## src/rtl/interrupt_controller.sv

```systemverilog
// interrupt_controller: edge-latched, masked, fixed-priority interrupt injector feeding cd's interrupciones code.
module interrupt_controller #(
  parameter int NSRC = 7
) (
  input  logic            clk,
  input  logic            reset,
  input  logic [NSRC-1:0] irq,
  input  logic            reti,
  input  logic            mask_we,
  input  logic [NSRC-1:0] mask_in,
  input  logic            gie_we,
  input  logic            gie_in,
  output logic [2:0]      interrupciones,
  output logic [NSRC-1:0] pending,
  output logic            busy
);
  typedef enum logic [1:0] {IDLE, INJECT, SERVICE} state_t;
  state_t          state_q, state_d;
  logic [2:0]      code_q, code_d, sel;
  logic [NSRC-1:0] irq_q, pending_q, pending_d, mask_q, mask_d, elig, clr, edge_w;
  logic            gie_q, gie_d, take;
  assign edge_w = irq & ~irq_q;
  assign elig   = pending_q & mask_q & {NSRC{gie_q}};
  assign take   = (state_q == IDLE) && (|elig);
  // Only the source being injected is cleared; a same-cycle new edge re-sets it.
  assign clr       = (state_q == INJECT) ? NSRC'(1) << (code_q - 3'd1) : '0;
  assign pending_d = (pending_q & ~clr) | edge_w;
  assign mask_d    = mask_we ? mask_in : mask_q;
  assign gie_d     = gie_we ? gie_in : gie_q;
  always_comb begin
    sel = '0;
    for (int i = NSRC - 1; i >= 0; i--)
      if (elig[i]) sel = 3'(i + 1);
  end
  always_comb begin
    state_d = take ? INJECT :
              (state_q == INJECT) ? SERVICE :
              (state_q == SERVICE && reti) ? IDLE : state_q;
    code_d  = take ? sel : '0;
  end
  always_ff @(posedge clk or negedge reset) begin
    if (!reset) begin
      state_q   <= IDLE;
      code_q    <= '0;
      irq_q     <= '0;
      pending_q <= '0;
      mask_q    <= '1;
      gie_q     <= 1'b0;
    end else begin
      state_q   <= state_d;
      code_q    <= code_d;
      irq_q     <= irq;
      pending_q <= pending_d;
      mask_q    <= mask_d;
      gie_q     <= gie_d;
    end
  end
  assign interrupciones = code_q;
  assign pending        = pending_q;
  assign busy           = (state_q != IDLE);
endmodule

```

## config.mk

```make
export PLATFORM = asap7
export DESIGN_NAME = interrupt_controller
export DESIGN_NICKNAME = d
export VERILOG_FILES = /design/src/rtl/interrupt_controller.sv
export SDC_FILE = /design/constraint.sdc
export NUM_CORES = 1
export LEC_CHECK = 0
export ABC_AREA = 1
export BUFFER_PORTS_ARGS = -buffer_cell BUFx4_ASAP7_75t_R
export CAP_MARGIN = 20
export CORE_MARGIN = 1
export CORE_UTILIZATION = 36
export CORNER = BC
export CTS_CLUSTER_SIZE = 28
export DETAILED_ROUTE_END_ITERATION = 12
export PLACE_DENSITY = 0.56
export SYNTH_ARGS = -nofsm -noshare
export SYNTH_HDL_FRONTEND = slang
export SYNTH_SLANG_ARGS = --single-unit
```

## constraint.sdc

```tcl
# times in ps, capacitances in fF
create_clock -name clk -period 200 [get_ports clk]
set_clock_uncertainty 10 [all_clocks]
set_input_delay 30 -clock clk [delete_from_list [all_inputs] [get_ports clk]]
set_output_delay 30 -clock clk [all_outputs]
set_load 5 [all_outputs]
```

==> impl_summary.md <==
Floorplanning
The die boundary height is 9.04 um. For this configuration, the core starts out at a cell density of 37.9%. After floorplanning, the core was sized to cover 47.0 um^2. The floorplan step defined a die boundary enclosing 81.7 um^2.

The floorplan has 25 rows. The die is 9.04 um wide. During I/O placement, the number of pins put on the boundary was 31.

Worst setup path
For the worst setup path, the data arrival time is 150 ps. The worst setup path is of the flop to output port kind. In this run the worst path has a maximum fanout of 4. The nature of the critical path endpoint is an output port. The largest delay contributor family on the critical path is flip-flops. The number of buffers and inverters on the critical path is 2.

The critical path goes through AND2x2 > INVx1 > BUFx4. The launching element type of the critical path is a flop. The slowest stage of the critical path belongs to the cell DFFASRHQNx1. The maximum single-stage delay on the critical path is 57 ps. The worst endpoint required time is 160 ps.

Clock tree
The clock network latency to the later pin of the worst-skew pair is 38 ps. The CTS tree is done. The buffer depth of the longest clock path is 2. The number of H-tree levels is 1.

The number of clock sinks is 27. Clock-pin slew was measured on the worst setup and hold paths at 34 ps. The root buffer cell is BUFx2. The total CTS buffers is 3.

Finish
From synthesis to final layout, the design area changed by 44.7%. The post-layout instance area is 25.8 um^2. In the layout the commonest cells are BUFx2, BUFx4, DFFASRHQNx1, TIEHIx1, NOR2x1. The net count reported at finish is 220.

The most common library cell in the layout ignoring fill and taps is BUFx2. The number of filler instances in the final layout is 293. The final cell utilization of the core is 54.9%. The number of antenna diodes in the final layout is 0. The proportion of layout cells with a drive suffix above 1 is 39.2%.

Place
The count of input and output buffers is 30. At the end of routability-driven placement, the weighted congestion stood at 0.494. The placed instances occupy a cell area of 23.3 um^2. The HPWL reported at the end of detailed placement is 260 um.

STA
At the pin with the least slew margin, the transition time is 66.1 ps. The number of endpoints with negative hold slack in the final report is 0. The summed negative setup slack over all endpoints is 0 ps.

In the finished design, the share of the clock period the worst path needs comes to 94.9%. The total count of max-transition violations in the final report is 0. Setup violations remaining at the end of the flow were counted as 0.

The top achievable clock speed is 5.27 GHz. Setup repair after global routing left no endpoint under its margin. The worst-case headroom to the max-slew limit is 79.4%. Subtracting the final worst setup slack from the clock period gives 190 ps.

Run status
The run finished with clean final reports.

Synth
For this run, the number of Yosys warnings is 1. Synthesis handed over a netlist of 113 instances. The synthesized netlist occupies a cell area of 17.8 um^2.

Synthesis inferred 27 register bits. A synthesized cell averages 0.158 um^2. The distinct cell type count after synthesis is 19. The portion of the post-synthesis area used by sequential elements is 57.4%.

Drt
The sum of routed wire segments on M2 is 133 um. The aggregate routed wire length is 339 um. After detailed routing, the M3 layer carries 164 um of wire. The via-per-instance ratio is 5.10. The total DRC errors in the routed layout is 0. In this run, the number of DRC markers left after iteration 0 of detailed routing was 30. Dividing the detail-routed wire length by the instance count gives 1.36 um. After detailed routing, the M4 layer carries 23 um of wire. The number of nets with antenna violations after detailed routing is 0. The length of the first detailed-routing pass in iterations is 2.

The routed layout has 1270 vias.

Pwr
The share of power burned in combinational logic is 36.0%. Per report_power, the sequential group accounts for 42.2% of the total. The worst-case IR drop observed on VDD is 0.00422 V.

For this design the total switching power over the nets is 0.197 mW. The internal power of the cells is 0.338 mW. The leakage power is 12.9 nW. Dividing total power by cell area gives a power density of 20700 mW/mm^2. The switching power as a share of total power is 36.8%.

Of the total power, the clock network draws 21.8%.

Global route
The global-route wire length before repair is 569 um. The largest net degree at the start of global routing is 21. The via count of the first global-routing pass is 1301.

The total overflow left after global routing is 0. Global routing used 5.61% of the available tracks across all layers.

Worst hold path
The min-delay analysis places its worst path in the category input port to async pin.

Flow run
Max-cap violations in this run came to 0.
area by class of cell:
cell class | instances | area [um^2] | area share (%)
Clock buffer | 4 | 0.452 | 1.75
Inverter | 15 | 0.700 | 2.71
Multi-Input combinational cell | 67 | 6.59 | 25.5
Sequential cell | 27 | 10.2 | 39.7
Tap cell | 50 | 1.46 | 5.65
Tie cell | 27 | 1.18 | 4.58
Timing Repair Buffer | 59 | 5.19 | 20.1
cells in the mapped netlist (all sizes together):
cell type	instances	share of area, %
NOR2	16	7.8
OR3	1	0.57
TIEHI	1	0.25
DFFASRHQN	27	57
AOI21	3	2.0
OAI21	8	5.2
NOR3	1	0.90
AO21	15	7.4
BUF	3	1.5
AND3	1	0.49
INV	15	3.9
AND2	9	4.4
NAND2	6	3.6
AND4	1	0.65
OR5	6	3.9
final timing paths:
check / start / endpoint / slack [ps] / cells past startpoint
min in group clk: mask_we / mask_q[5] / 6 / 2
worst min-delay path: reset / mask_q[1] / 2 / 3
worst min register to register: irq_q[3] / pending[3] / 31 / 1
worst max register to register: gie_q / interrupciones[0] / 37 / 5
max in group asynchronous: reset / irq_q[2] / 126 / 4
worst max-delay path: state_q[1] / busy / 10 / 3
layer usage:
layer / up-vias / share of wire [%] / global-route usage (%)
M5: 0 / 5.3 / 2.45
M4: 22 / 6.8 / 1.98
M3: 49 / 48 / 11.1
M2: 686 / 39 / 11.9
M6: 0 / 0 / 0
M7: - / 0 / 0
M1: 513 / - / -
stage by stage:
stage / setup slack (ps) / hold WS (ps) / total power, mW / std cells
finish: 10.3 / 2.06 / 0.535 / 249
global route: 5.23 / 1.43 / 0.551 / 249
CTS: 9.29 / 1.67 / 0.538 / 249
detailed placement: 41.6 / 26.8 / 0.412 / 217
global placement: 43.9 / 26.8 / 0.411 / 217
floorplan: 48.1 / -5.79 / 0.358 / 139
cells by family (layout without fill, tap and decap cells):
logic type	count (synthesis)	after routing	synth area share (%)
flops	27	27	57.4
compound gates	26	26	14.6
other cells	1	27	0.245
simple gates	41	41	22.4
buf+inv	18	78	5.40
state kept, by name, summed over array words and instances, names as in the netlist:
name            count
gie_q               1
interrupciones      3
irq_q               7
mask_q              7
pending             7
state_q             2
tightest hold or removal path: cells and delay by family:
| family | cells | cell delay [ps] |
|---|---|---|
| buffers and inverters | 3 | 43 |
timing repair:
item | CTS | global route
endpoints found under the hold margin | 44 | 0
gates resized for setup | 0 | 0
setup buffers | 0 | 0
hold buffers | 28 | 0
power by group through the flow:
stage                     combinational, mW  clock, mW  sequential [mW]
after floorplan                       0.131          0            0.227
after global placement                0.179          0            0.231
after detailed placement              0.181          0            0.231
after CTS                             0.194      0.118            0.226
after global routing                  0.202      0.122            0.228
final                                 0.193      0.117            0.226
(Power assumes the default switching activity.)
